<file path="config.mk">
export PLATFORM = ihp-sg13g2
export DESIGN_NAME = cell_select_encoder
export DESIGN_NICKNAME = d
export VERILOG_FILES = /design/src/rtl/tictactoe_pkg.sv /design/src/rtl/cell_select_encoder_btn_sync.sv /design/src/rtl/cell_select_encoder.sv
export SDC_FILE = /design/constraint.sdc
export NUM_CORES = 1
export LEC_CHECK = 0
export BUFFER_PORTS_ARGS = -buffer_cell sg13g2_buf_2
export CAP_MARGIN = 10
export CORE_MARGIN = 25
export CORE_UTILIZATION = 64
export CTS_CLUSTER_DIAMETER = 100
export DETAILED_ROUTE_END_ITERATION = 7
export PLACE_DENSITY = 0.93
export SLEW_MARGIN = 20
export SYNTH_ARGS = -nofsm -noshare
export SYNTH_HDL_FRONTEND = slang
export SYNTH_SLANG_ARGS = --single-unit
</file>
<file path="constraint.sdc">
create_clock -name clock -period 2.8 [get_ports clock]
set_input_delay 0.7 -clock clock [delete_from_list [all_inputs] [get_ports clock]]
set_output_delay 0.7 -clock clock [all_outputs]
set_load 0.01 [all_outputs]
</file>
<file path="src/rtl/tictactoe_pkg.sv">
`default_nettype none
// ============================================================================
// Module      : tictactoe_pkg
// Description : Shared types and constants for the board input front end.
//               Holds the cell-select FSM state encoding, the board geometry
//               and the one-hot to cell-index helper.
// Revision    : 1.0 - initial release
// ============================================================================
package tictactoe_pkg;

  localparam int NUM_CELLS = 9;
  localparam int SEL_W     = 4;
  localparam logic [SEL_W-1:0] SEL_NONE = 4'hF;

  typedef enum logic [1:0] {
    IDLE         = 2'd0,
    DEBOUNCE     = 2'd1,
    EMIT         = 2'd2,
    WAIT_RELEASE = 2'd3
  } state_e;

  // Index of the set bit of a one-hot cell vector (cell n -> n-1).
  // A zero vector maps to SEL_NONE; callers only pass one-hot vectors.
  function automatic logic [SEL_W-1:0] onehot_to_index(input logic [NUM_CELLS-1:0] vec);
    logic [SEL_W-1:0] idx;
    idx = SEL_NONE;
    for (int i = 0; i < NUM_CELLS; i++) begin
      if (vec[i]) idx = SEL_W'(i);
    end
    return idx;
  endfunction

endpackage
`default_nettype wire

</file>
<file path="src/rtl/cell_select_encoder_btn_sync.sv">
`default_nettype none
// ============================================================================
// Module      : btn_sync
// Description : Two-flop synchronizer for a bus of independent asynchronous
//               level inputs (push-buttons). Bits are not coherent with each
//               other; downstream debouncing absorbs per-bit skew.
// Ports       : clock   - system clock, rising edge
//               reset   - synchronous, active-high; clears both stages
//               async_i - raw asynchronous inputs
//               sync_o  - synchronized copy, two clocks behind async_i
// Revision    : 1.0 - initial release
// ============================================================================
module btn_sync #(
  parameter int WIDTH = 9
) (
  input  logic             clock,
  input  logic             reset,
  input  logic [WIDTH-1:0] async_i,
  output logic [WIDTH-1:0] sync_o
);

  logic [WIDTH-1:0] meta_q;
  logic [WIDTH-1:0] sync_q;

  always_ff @(posedge clock) begin
    if (reset) begin
      meta_q <= '0;
      sync_q <= '0;
    end else begin
      meta_q <= async_i;
      sync_q <= meta_q;
    end
  end

  assign sync_o = sync_q;

endmodule
`default_nettype wire

</file>
<file path="src/rtl/cell_select_encoder.sv">
`default_nettype none
// ============================================================================
// Module      : cell_select_encoder
// Description : Converts nine raw cell push-buttons into a registered 4-bit
//               cell index plus a one-cycle valid strobe, one strobe per
//               physical press. Buttons are synchronized, debounced on press
//               and on release, and multi-button presses are rejected.
// Ports       : clock      - system clock, rising edge
//               reset      - synchronous, active-high
//               btn[8:0]   - raw buttons, btn[0]=cell 1 .. btn[8]=cell 9
//               occupied   - (optional) cells already taken, same bit order
//               occ_reject - (optional) strobe: press on an occupied cell
//               sel[3:0]   - cell index 0..8, 4'hF = no cell yet
//               sel_valid  - one-cycle strobe, sel meaningful while high
//               multi_err  - one-cycle strobe, stable press not one-hot
//               busy       - high whenever the FSM is not in IDLE
// Options     : CELL_OCCUPIED_MASK_EN - adds occupied/occ_reject and blocks
//               strobes for presses on occupied cells.
// Revision    : 1.0 - initial release
// ============================================================================
module cell_select_encoder
  import tictactoe_pkg::*;
#(
  parameter int DEBOUNCE_CYCLES = 4,
  parameter int CNT_W           = 8
) (
  input  logic                 clock,
  input  logic                 reset,
  input  logic [NUM_CELLS-1:0] btn,
`ifdef CELL_OCCUPIED_MASK_EN
  input  logic [NUM_CELLS-1:0] occupied,
  output logic                 occ_reject,
`endif
  output logic [SEL_W-1:0]     sel,
  output logic                 sel_valid,
  output logic                 multi_err,
  output logic                 busy
);

  localparam logic [CNT_W-1:0] LAST_CNT = CNT_W'(DEBOUNCE_CYCLES - 1);
  localparam logic [CNT_W-1:0] MAX_CNT  = '1;

  logic [NUM_CELLS-1:0] bs;

  state_e               state_q, state_d;
  logic [NUM_CELLS-1:0] snap_q, snap_d;
  logic [CNT_W-1:0]     cnt_q, cnt_d;
  logic [SEL_W-1:0]     sel_q, sel_d;
  logic                 sel_valid_q, sel_valid_d;
  logic                 multi_err_q, multi_err_d;
  logic                 busy_q, busy_d;
`ifdef CELL_OCCUPIED_MASK_EN
  logic                 occ_reject_q, occ_reject_d;
`endif

  btn_sync #(
    .WIDTH (NUM_CELLS)
  ) u_btn_sync (
    .clock   (clock),
    .reset   (reset),
    .async_i (btn),
    .sync_o  (bs)
  );

  always_ff @(posedge clock) begin
    if (reset) begin
      state_q      <= IDLE;
      snap_q       <= '0;
      cnt_q        <= '0;
      sel_q        <= SEL_NONE;
      sel_valid_q  <= 1'b0;
      multi_err_q  <= 1'b0;
      busy_q       <= 1'b0;
`ifdef CELL_OCCUPIED_MASK_EN
      occ_reject_q <= 1'b0;
`endif
    end else begin
      state_q      <= state_d;
      snap_q       <= snap_d;
      cnt_q        <= cnt_d;
      sel_q        <= sel_d;
      sel_valid_q  <= sel_valid_d;
      multi_err_q  <= multi_err_d;
      busy_q       <= busy_d;
`ifdef CELL_OCCUPIED_MASK_EN
      occ_reject_q <= occ_reject_d;
`endif
    end
  end

  // Strobes are computed on the transition so that, being registered, they
  // are high exactly during the cycle the FSM spends in the target state.
  always_comb begin
    state_d      = state_q;
    snap_d       = snap_q;
    cnt_d        = cnt_q;
    sel_d        = sel_q;
    sel_valid_d  = 1'b0;
    multi_err_d  = 1'b0;
`ifdef CELL_OCCUPIED_MASK_EN
    occ_reject_d = 1'b0;
`endif

    case (state_q)
      IDLE: begin
        if (bs != '0) begin
          snap_d  = bs;
          cnt_d   = '0;
          state_d = DEBOUNCE;
        end
      end

      DEBOUNCE: begin
        if (bs == '0) begin
          cnt_d   = '0;
          state_d = IDLE;
        end else if (bs != snap_q) begin
          // Pattern changed (extra button, bounce): restart on the new one.
          snap_d = bs;
          cnt_d  = '0;
        end else if (cnt_q == LAST_CNT) begin
          cnt_d = '0;
          if (!$onehot(snap_q)) begin
            multi_err_d = 1'b1;
            state_d     = WAIT_RELEASE;
          end
`ifdef CELL_OCCUPIED_MASK_EN
          else if ((snap_q & occupied) != '0) begin
            occ_reject_d = 1'b1;
            state_d      = WAIT_RELEASE;
          end
`endif
          else begin
            sel_valid_d = 1'b1;
            sel_d       = onehot_to_index(snap_q);
            state_d     = EMIT;
          end
        end else if (cnt_q != MAX_CNT) begin
          cnt_d = cnt_q + CNT_W'(1);
        end
      end

      EMIT: begin
        cnt_d   = '0;
        state_d = WAIT_RELEASE;
      end

      WAIT_RELEASE: begin
        // Every button must read released for the full debounce window;
        // any activity restarts the window and never yields a strobe.
        if (bs != '0) begin
          cnt_d = '0;
        end else if (cnt_q == LAST_CNT) begin
          cnt_d   = '0;
          state_d = IDLE;
        end else if (cnt_q != MAX_CNT) begin
          cnt_d = cnt_q + CNT_W'(1);
        end
      end

      default: begin
        cnt_d   = '0;
        state_d = IDLE;
      end
    endcase

    busy_d = (state_d != IDLE);
  end

  assign sel        = sel_q;
  assign sel_valid  = sel_valid_q;
  assign multi_err  = multi_err_q;
  assign busy       = busy_q;
`ifdef CELL_OCCUPIED_MASK_EN
  assign occ_reject = occ_reject_q;
`endif

endmodule
`default_nettype wire

</file>
==> impl_metrics.ini, run 1 <==
[sta]
final.min_clock_period_ns = 1.54
rsz0062_at_grt = false
fmax_ghz = 0.648
finalSetupTns_ns = 0
drv_fanout = 0
worst_pin_slew_ns = 0.462
slew_viol_final = 0
setup_viol = 0
slew_headroom_pct = 81.6
min_period_over_period_pct = 55.1
hold_viol = 0
fin_skew_ns = 0.0101

[global_routing]
antenna_found_initial = 0
grt_max_degree = 9
grt_pass1_vias = 1753
grt_overflow_total = 0
grt_util_all_layers_pct = 5.46
grt_pass1_wl_um = 10700

[routing]
vias_per_cell = 5.72
firstDrtPassIters = 4
avgRoutedWirePerCell_um = 20.6
drt-initial-drc-count = 65
drc = 0
wl_um = 6530
vias = 1814
detail-route-antenna-nets = 0

[setup_path]
path_class = reg2reg
required_ns = 2.91
cp_max_fo = 6
r2r_slack_ns = 1.26
rr_worst_depth = 6
crit_chain = or4_1 -> nor4_2 -> nand4_1 -> or3_1 -> a21oi_2 -> mux2_1
cpMaxStageDelayCell = nand4_1
cp-end-kind = register
crit_path_start_kind = register
critPathArrivalTime_ns = 1.65
critical-path-max-stage-delay_ns = 0.29

[die]
die_y_um = 130
core-area_um2 = 6020
rows = 20
start_util_pct = 68.7
die_w_um = 130
tapCellCount = 0
num_io_pins = 18
die_area_um2 = 17000

[finish]
drive_gt1_share_pct = 10.4
mostFrequentLayoutCells = dfrbpq_1 (44), tiehi (44), a21oi_1 (30), nor2b_1 (29), nor2_1 (20)
syn_to_final_growth_pct = 14.4
antennaDiodeCount = 0
final_cells = 317
final_core_util_pct = 78.6
fin_nets = 326

[clocking]
cts_buffer_depth = 2
clk_pin_slew_ns = 0.04
cts-resized-gates = 0
holdBufCountCts = 0
numCtsBuffers = 9
cts_htree_levels = 3
cts_setup_buffers = 0
cts.root.buffer_cell = buf_4
clkLatencyLatePin_ns = 0.23
cts.sinks = 44
cts_tree = built

[yosys]
yosys_warnings = 1
netlist_instances = 243
ys_seq_elements = 44
netlist_area_um2 = 4140
yosysSeqAreaShare_pct = 52.1
avgSynthCellArea_um2 = 17.0
synth_cell_type_count = 32

[min_path]
hold_depth = 1
hp-class = reg2reg

[placed_design]
dp.final_hpwl_um = 4870
placed_cells = 304
portBuffers = 17
place_congestion = 0.491

[pwr]
p_per_area_nw_per_um2 = 258
leakagePower_nw = 105
vdd_drop_max_mv = 2.12

[job]
maxCapViolations = 0

[run_status]
outcome = finished clean
[area by class of cell]
cell class | count | area (um^2)
clock buffer | 9 | 131
clock inverter | 4 | 21.8
fill | 252 | 1290
inverter | 7 | 38.1
multi-input combinational | 179 | 1820
sequential | 44 | 2160
tie | 44 | 319
timing repair buffer | 30 | 249
[cells by family after synthesis]
logic type,share of synthesized area (%)
AND/OR/NAND/NOR,24.2
AO/OA/AOI/OAI,12.5
flip-flops,52.1
buffers and inverters,3.72
XOR/XNOR,5.61
multiplexers,1.75
other,0.175
[synthesized netlist by cell type]
library cell   n  area (um^2)
nand2_2        1         10.9
a221oi_1       1         14.5
xnor2_1        5         72.6
a21oi_1       30          272
or3_1          2         25.4
xor2_1        11          160
or4_1          2         29.0
a21o_1         3         38.1
dfrbpq_1      44         2160
mux2_1         4         72.6
and2_1         4         36.3
o21ai_1       16          145
or2_1          6         54.4
inv_1          7         38.1
nor4_1         3         32.7
and4_1         1         14.5
tiehi          1         7.26
nor3_1         2         18.1
nor2_1        20          145
nor3_2         1         16.3
and3_1         2         25.4
a21oi_2        1         14.5
a22oi_1        3         32.5
nand2_1        9         65.3
nand3_1       15          136
nand2b_1       1         9.07
buf_1          5         36.3
nor2b_1       29          263
buf_2          4         36.3
nor4_2         4         87.1
nand4_1        3         32.7
buf_4          3         43.5
[where the power goes]
group          switching [mW]  internal (mW)
sequential             0.0114          0.861
clock                   0.135          0.122
combinational          0.0563         0.0376
total                   0.203           1.02
[worst max-delay path, delay by kind of cell, from the launching register on]
family,cells,cell delay [ns]
flip-flops,1,0.21
multiplexers,1,0.19
AO/OA/AOI/OAI,1,0.12
AND/OR/NAND/NOR,4,0.90
[worst paths after layout]
check / start / to
max reg2reg: cnt_q[4] / sel[1]
min reg2reg: u_btn_sync.meta_q[5] / u_btn_sync.sync_o[5]
min: u_btn_sync.meta_q[5] / u_btn_sync.sync_o[5]
max: cnt_q[4] / sel[1]
[per-layer routing]
layer | routed length, um | vias up | global-route usage (%)
Metal4 | 430 | 2 | 0.342
Metal2 | 3400 | 761 | 14.2
Metal1 | - | 975 | -
Metal3 | 2690 | 76 | 8.04
Metal5 | 3 | - | 0
[flip-flops by register name, indices dropped and copies added, names as in the netlist]
register	count
snap_q	9
u_btn_sync.meta_q	9
u_btn_sync.sync_o	9
cnt_q	8
sel	4
state_q	2
busy	1
multi_err	1
sel_valid	1
[through the flow]
step / instance area (um^2) / hold slack [ns] / power [mW] / worst slack, ns
3_5_place_dp: 4580 / 0.252 / 0.974 / 1.30
5_1_grt: 4740 / 0.272 / 1.27 / 1.15
6_report: 4740 / 0.261 / 1.22 / 1.26
4_1_cts: 4740 / 0.264 / 1.23 / 1.26
3_3_place_gp: 4580 / 0.247 / 0.970 / 1.35
2_1_floorplan: 4450 / 0.246 / 0.951 / 1.50
No activity file was read; power rests on OpenSTA's default activity.
==> inputs of run 2 (changes only) <==
- CORE_UTILIZATION: 64 -> 53
- PLACE_DENSITY: 0.93 -> 0.83
- clock period: 2.8 -> 1.4 ns (I/O delays scaled with it)
==> run 2 against run 1 <==
Net effect:
- wire length is 2.9% lower
- final cell count is 5.0% higher
- clock skew is 0.0039 ns lower
- flip-flop and latch count stayed put
- largest power group unchanged
==> impl_metrics.ini, run 2 (synthesis gave the netlist of run 1 again) <==
[setup_path]
path_class = reg2reg
critical-path-max-stage-delay_ns = 0.22
crit_chain = or4_1 -> nor4_2 -> nand4_1 -> or3_1 -> a21oi_2 -> mux2_1
crit_path_start_kind = register
cp-end-kind = register
r2r_end = sel[0]
critPathArrivalTime_ns = 1.44
r2r_slack_ns = 0.07
required_ns = 1.51
rr_worst_depth = 6
cp_max_fo = 6
r2r_start = cnt_q[4]
cpMaxStageDelayCell = dfrbpq_1

[min_path]
hold_start = u_btn_sync.meta_q[2]
hp-class = reg2reg
hold_depth = 1
hold_path_end = u_btn_sync.sync_o[2]

[sta]
hold_viol = 0
slew_viol_final = 0
fmax_ghz = 0.752
min_period_over_period_pct = 95.0
slew_headroom_pct = 90.0
setup_viol = 0
final.min_clock_period_ns = 1.33
worst_pin_slew_ns = 0.251
rsz0062_at_grt = true
fin_ws_ns = 0.0700
drv_fanout = 0
finalSetupTns_ns = 0
fin_skew_ns = 0.00616

[global_routing]
grt_pass1_vias = 1784
grt_pass1_wl_um = 10400
grt_util_all_layers_pct = 4.65
grt_overflow_total = 0
grt_max_degree = 9
antenna_found_initial = 0

[finish]
fin_nets = 342
mostFrequentLayoutCells = tiehi (44), dfrbpq_1 (42), nor2b_1 (29), a21oi_1 (28), buf_1 (27)
drive_gt1_share_pct = 11.7
fin_area_um2 = 4880
antennaDiodeCount = 0
fill_cells = 379
final_core_util_pct = 66.8
syn_to_final_growth_pct = 17.8
final_common_cell = tiehi

[pwr]
vdd_drop_max_mv = 3.85
pwr-share-comb_pct = 8.3
cellInternalPower_mw = 2.05
p_per_area_nw_per_um2 = 505
p_sw_mw = 0.408
pwr-share-clk_pct = 20.9
power_frac_seq_pct = 70.8
leakagePower_nw = 170
swShare_pct = 16.6

[placed_design]
post-place-ws_ns = 0.0306
place_congestion = 0.488
post_dp_cell_area_um2 = 4680
portBuffers = 17
dp.final_hpwl_um = 4880

[routing]
avgRoutedWirePerCell_um = 19.0
drc = 0
vias = 1814
vias_per_cell = 5.45
wl_metal3_um = 2750
drt-initial-drc-count = 91
wl_um = 6340
maxUsedRoutingLayer = Metal4
detail-route-antenna-nets = 0
route.metal4.wl_um = 213
firstDrtPassIters = 4
metal2_length_um = 3380

[clocking]
cts.root.buffer_cell = buf_4
numCtsBuffers = 9
cts_buffer_depth = 2
cts_htree_levels = 3
clk_pin_slew_ns = 0.05
clkLatencyLatePin_ns = 0.23
cts_tree = built
cts.sinks = 44

[run_status]
outcome = finished clean

[die]
die_area_um2 = 19200
die_y_um = 138
num_io_pins = 18
die_w_um = 138
tapCellCount = 0
rows = 22
core-area_um2 = 7300
start_util_pct = 56.7

[job]
maxCapViolations = 0
run 2: changes by cell type in the layout (fill, tap and decap cells not counted):
cell | before | now
a21oi_1 | 30 | 28
buf_1 | 13 | 27
buf_4 | 9 | 10
dfrbpq_1 | 44 | 42
buf_2 | 17 | 18
a21oi_2 | 1 | 3
dfrbpq_2 | 0 | 2
run 2: how the worst max path moves through the flow:
stage                     slack [ns]  startpoint  cells after the start          to
after global placement          0.09   snap_q[0]                      6      sel[2]
after floorplan                 0.10    cnt_q[4]                      6      sel[0]
after CTS                       0.02   snap_q[0]                      6  state_q[0]
final                           0.07    cnt_q[4]                      6      sel[0]
after detailed placement        0.03   snap_q[0]                      6  state_q[0]
after global routing           -0.03   snap_q[0]                      6  state_q[0]
run 2: final cells by class:
cell class | count | area (um^2) | share of cell area [%]
inverter | 7 | 38.1 | 0.781
tie | 44 | 319 | 6.55
multi-input combinational | 179 | 1830 | 37.6
clock inverter | 4 | 21.8 | 0.446
timing repair buffer | 46 | 374 | 7.66
clock buffer | 9 | 131 | 2.68
sequential | 44 | 2160 | 44.3
run 2: repair_timing:
action / in CTS / in global routing
resized for setup: 0 / 6
setup endpoints to repair: 0 / 10
hold buffers: 0 / 0
setup buffers: 0 / 3
run 2: worst max-delay path, delay by kind of cell (launching register included):
kind	cells	cell delay [ns]
AOI/OAI and AO/OA	1	0.12
DFF	1	0.22
muxes	1	0.18
and+or+nand+nor	4	0.68
run 2: power by group through the flow:
stage          logic [mW]  clock network (mW)  registers (mW)
6_report            0.205               0.515            1.74
3_3_place_gp        0.191                   0            1.76
3_5_place_dp        0.196                   0            1.76
5_1_grt             0.231               0.585            1.74
4_1_cts             0.197               0.534            1.74
2_1_floorplan       0.146                   0            1.76
run 2: metal layers:
layer   vias to the layer above  track usage, %
Metal3                       38            7.23
Metal5                        -               0
Metal1                     1001               -
Metal4                        0           0.117
Metal2                      775            11.8
run 2: metrics by stage:
stage / std cells / hold WS [ns] / total power, mW
after detailed placement: 317 / 0.248 / 1.96
final: 333 / 0.253 / 2.46
after global routing: 333 / 0.247 / 2.56
after CTS: 330 / 0.255 / 2.47
after floorplan: 286 / 0.246 / 1.90
after global placement: 317 / 0.247 / 1.95
==> inputs of run 3 (changes only) <==
- CORE_ASPECT_RATIO: default -> 0.75
- SETUP_SLACK_MARGIN: default -> 0.15
==> run 3 against run 2 <==
Net effect:
- cell area increased by 2.9%
- sequential share of layout area decreased by 1.0 points
- combinational power increased by 9%
- first-iteration DRC count increased by 5.5%
- critical path depth unchanged
- via count increased by 5.1%
- setup slack improved by 0.0045 ns
- clock skew decreased by 0.0014 ns
- final cell count increased by 4.2%
- largest cell class unchanged
==> impl_metrics.ini, run 3 (synthesis gave the netlist of run 1 again) <==
[run_status]
outcome = finished clean

[clocking]
cts.sinks = 44
cts_tree = built
clk_pin_slew_ns = 0.05
cts_htree_levels = 3
cts_buffer_depth = 2
numCtsBuffers = 9
clkLatencyLatePin_ns = 0.22
cts.root.buffer_cell = buf_4
holdBufCountCts = 0

[setup_path]
required_ns = 1.51
rr_worst_depth = 6
endpoint = sel[3]
critPathArrivalTime_ns = 1.43
cp-end-kind = register
r2r_end = sel[3]
r2r_start = snap_q[5]
cp_max_fo = 7
path_class = reg2reg
r2r_slack_ns = 0.07
crit_path_start_kind = register
critPathLaunch = snap_q[5]

[placed_design]
portBuffers = 17
post_dp_cell_area_um2 = 4690
place_congestion = 0.468
dp.final_hpwl_um = 5140

[die]
rows = 19
core-area_um2 = 7270
num_io_pins = 18
start_util_pct = 56.9
die_area_um2 = 19200
die_w_um = 152
die_y_um = 127
tapCellCount = 0

[finish]
final_common_cell = tiehi
mostFrequentLayoutCells = tiehi (44), buf_1 (37), dfrbpq_1 (36), nor2b_1 (29), a21oi_1 (28)
fin_nets = 356
antennaDiodeCount = 0
drive_gt1_share_pct = 15.0
fin_area_um2 = 5020
syn_to_final_growth_pct = 21.2

[routing]
vias_per_cell = 5.50
avgRoutedWirePerCell_um = 20.3
vias = 1907
drc = 0
firstDrtPassIters = 4
detail-route-antenna-nets = 0
wl_um = 7040
drt-initial-drc-count = 96

[sta]
fin_skew_ns = 0.00478
slew_headroom_pct = 92.5
setup_viol = 0
finalSetupTns_ns = 0
rsz0062_at_grt = true
worst_pin_slew_ns = 0.187
final.min_clock_period_ns = 1.33
min_period_over_period_pct = 94.7
hold_viol = 0
slew_viol_final = 0
fmax_ghz = 0.754
drv_fanout = 0

[global_routing]
grt_pass1_vias = 1932
grt_max_degree = 9
antenna_found_initial = 0
grt_pass1_wl_um = 11200
grt_overflow_total = 0
grt_util_all_layers_pct = 4.99

[job]
maxCapViolations = 0

[pwr]
p_per_area_nw_per_um2 = 495
leakagePower_nw = 164
vdd_drop_max_mv = 3.26

[min_path]
hp-class = reg2reg
[run 3: cell types whose count changed in the layout (fill, tap and decap cells not counted), sizes merged]
| cell | previous run | this run |
|---|---|---|
| buf | 55 | 69 |
[run 3: stage by stage]
stage / hold WS (ns) / instances / util, % / power [mW] / setup WS, ns
finish: 0.259 / 347 / 69.0 / 2.48 / 0.0745
global route: 0.247 / 347 / 69.0 / 2.58 / 0.00716
CTS: 0.260 / 336 / 67.2 / 2.48 / 0.0977
detailed placement: 0.248 / 318 / 64.5 / 1.96 / 0.0620
global placement: 0.248 / 318 / 64.5 / 1.95 / 0.123
floorplan: 0.246 / 286 / - / 1.90 / 0.117
[run 3: layout make-up]
class	instances	area, um^2
tie	44	319
inverter	7	38.1
timing repair buffer	60	488
multi-input combinational	179	1850
clock inverter	4	21.8
sequential	44	2170
clock buffer	9	131
fill	358	2260
[run 3: worst max-delay path: stages, from the launching register on]
cell and delay, ns:
dfrbpq_2 0.23, xor2_1 0.13, nor4_2 0.18, nand4_1 0.17, or3_1 0.17, a21oi_2 0.13
mux2_1 0.19
[run 3: timing repair]
action	4_1_cts	5_1_grt
setup endpoints to repair	12	23
resized for setup	5	11
hold endpoints to repair	0	0
pin swaps	3	10
setup buffers	5	11
[run 3: worst min path at each step]
stage / from / to / cells after the start
after floorplan: u_btn_sync.meta_q[0] / u_btn_sync.sync_o[0] / 1
after global placement: u_btn_sync.meta_q[1] / u_btn_sync.sync_o[1] / 1
after detailed placement: u_btn_sync.meta_q[2] / u_btn_sync.sync_o[2] / 1
after CTS: btn[8] / u_btn_sync.meta_q[8] / 2
after global routing: btn[4] / u_btn_sync.meta_q[4] / 2
final: u_btn_sync.meta_q[6] / u_btn_sync.sync_o[6] / 1
[run 3: per-layer routing]
layer / vias to the layer above / routed length [um] / GRT usage [%] / share of wire [%]
Metal1: 1027 / - / - / -
Metal2: 818 / 3770 / 12.7 / 54
Metal3: 62 / 2950 / 7.78 / 42
Metal4: 0 / 325 / 0.0239 / 4.6
Metal5: - / 0 / 0.0544 / 0
[run 3: power by group]
| group | internal (mW) | switching, mW |
|---|---|---|
| Sequential | 1.73 | 0.0206 |
| Clock | 0.245 | 0.268 |
| Combinational | 0.0972 | 0.127 |
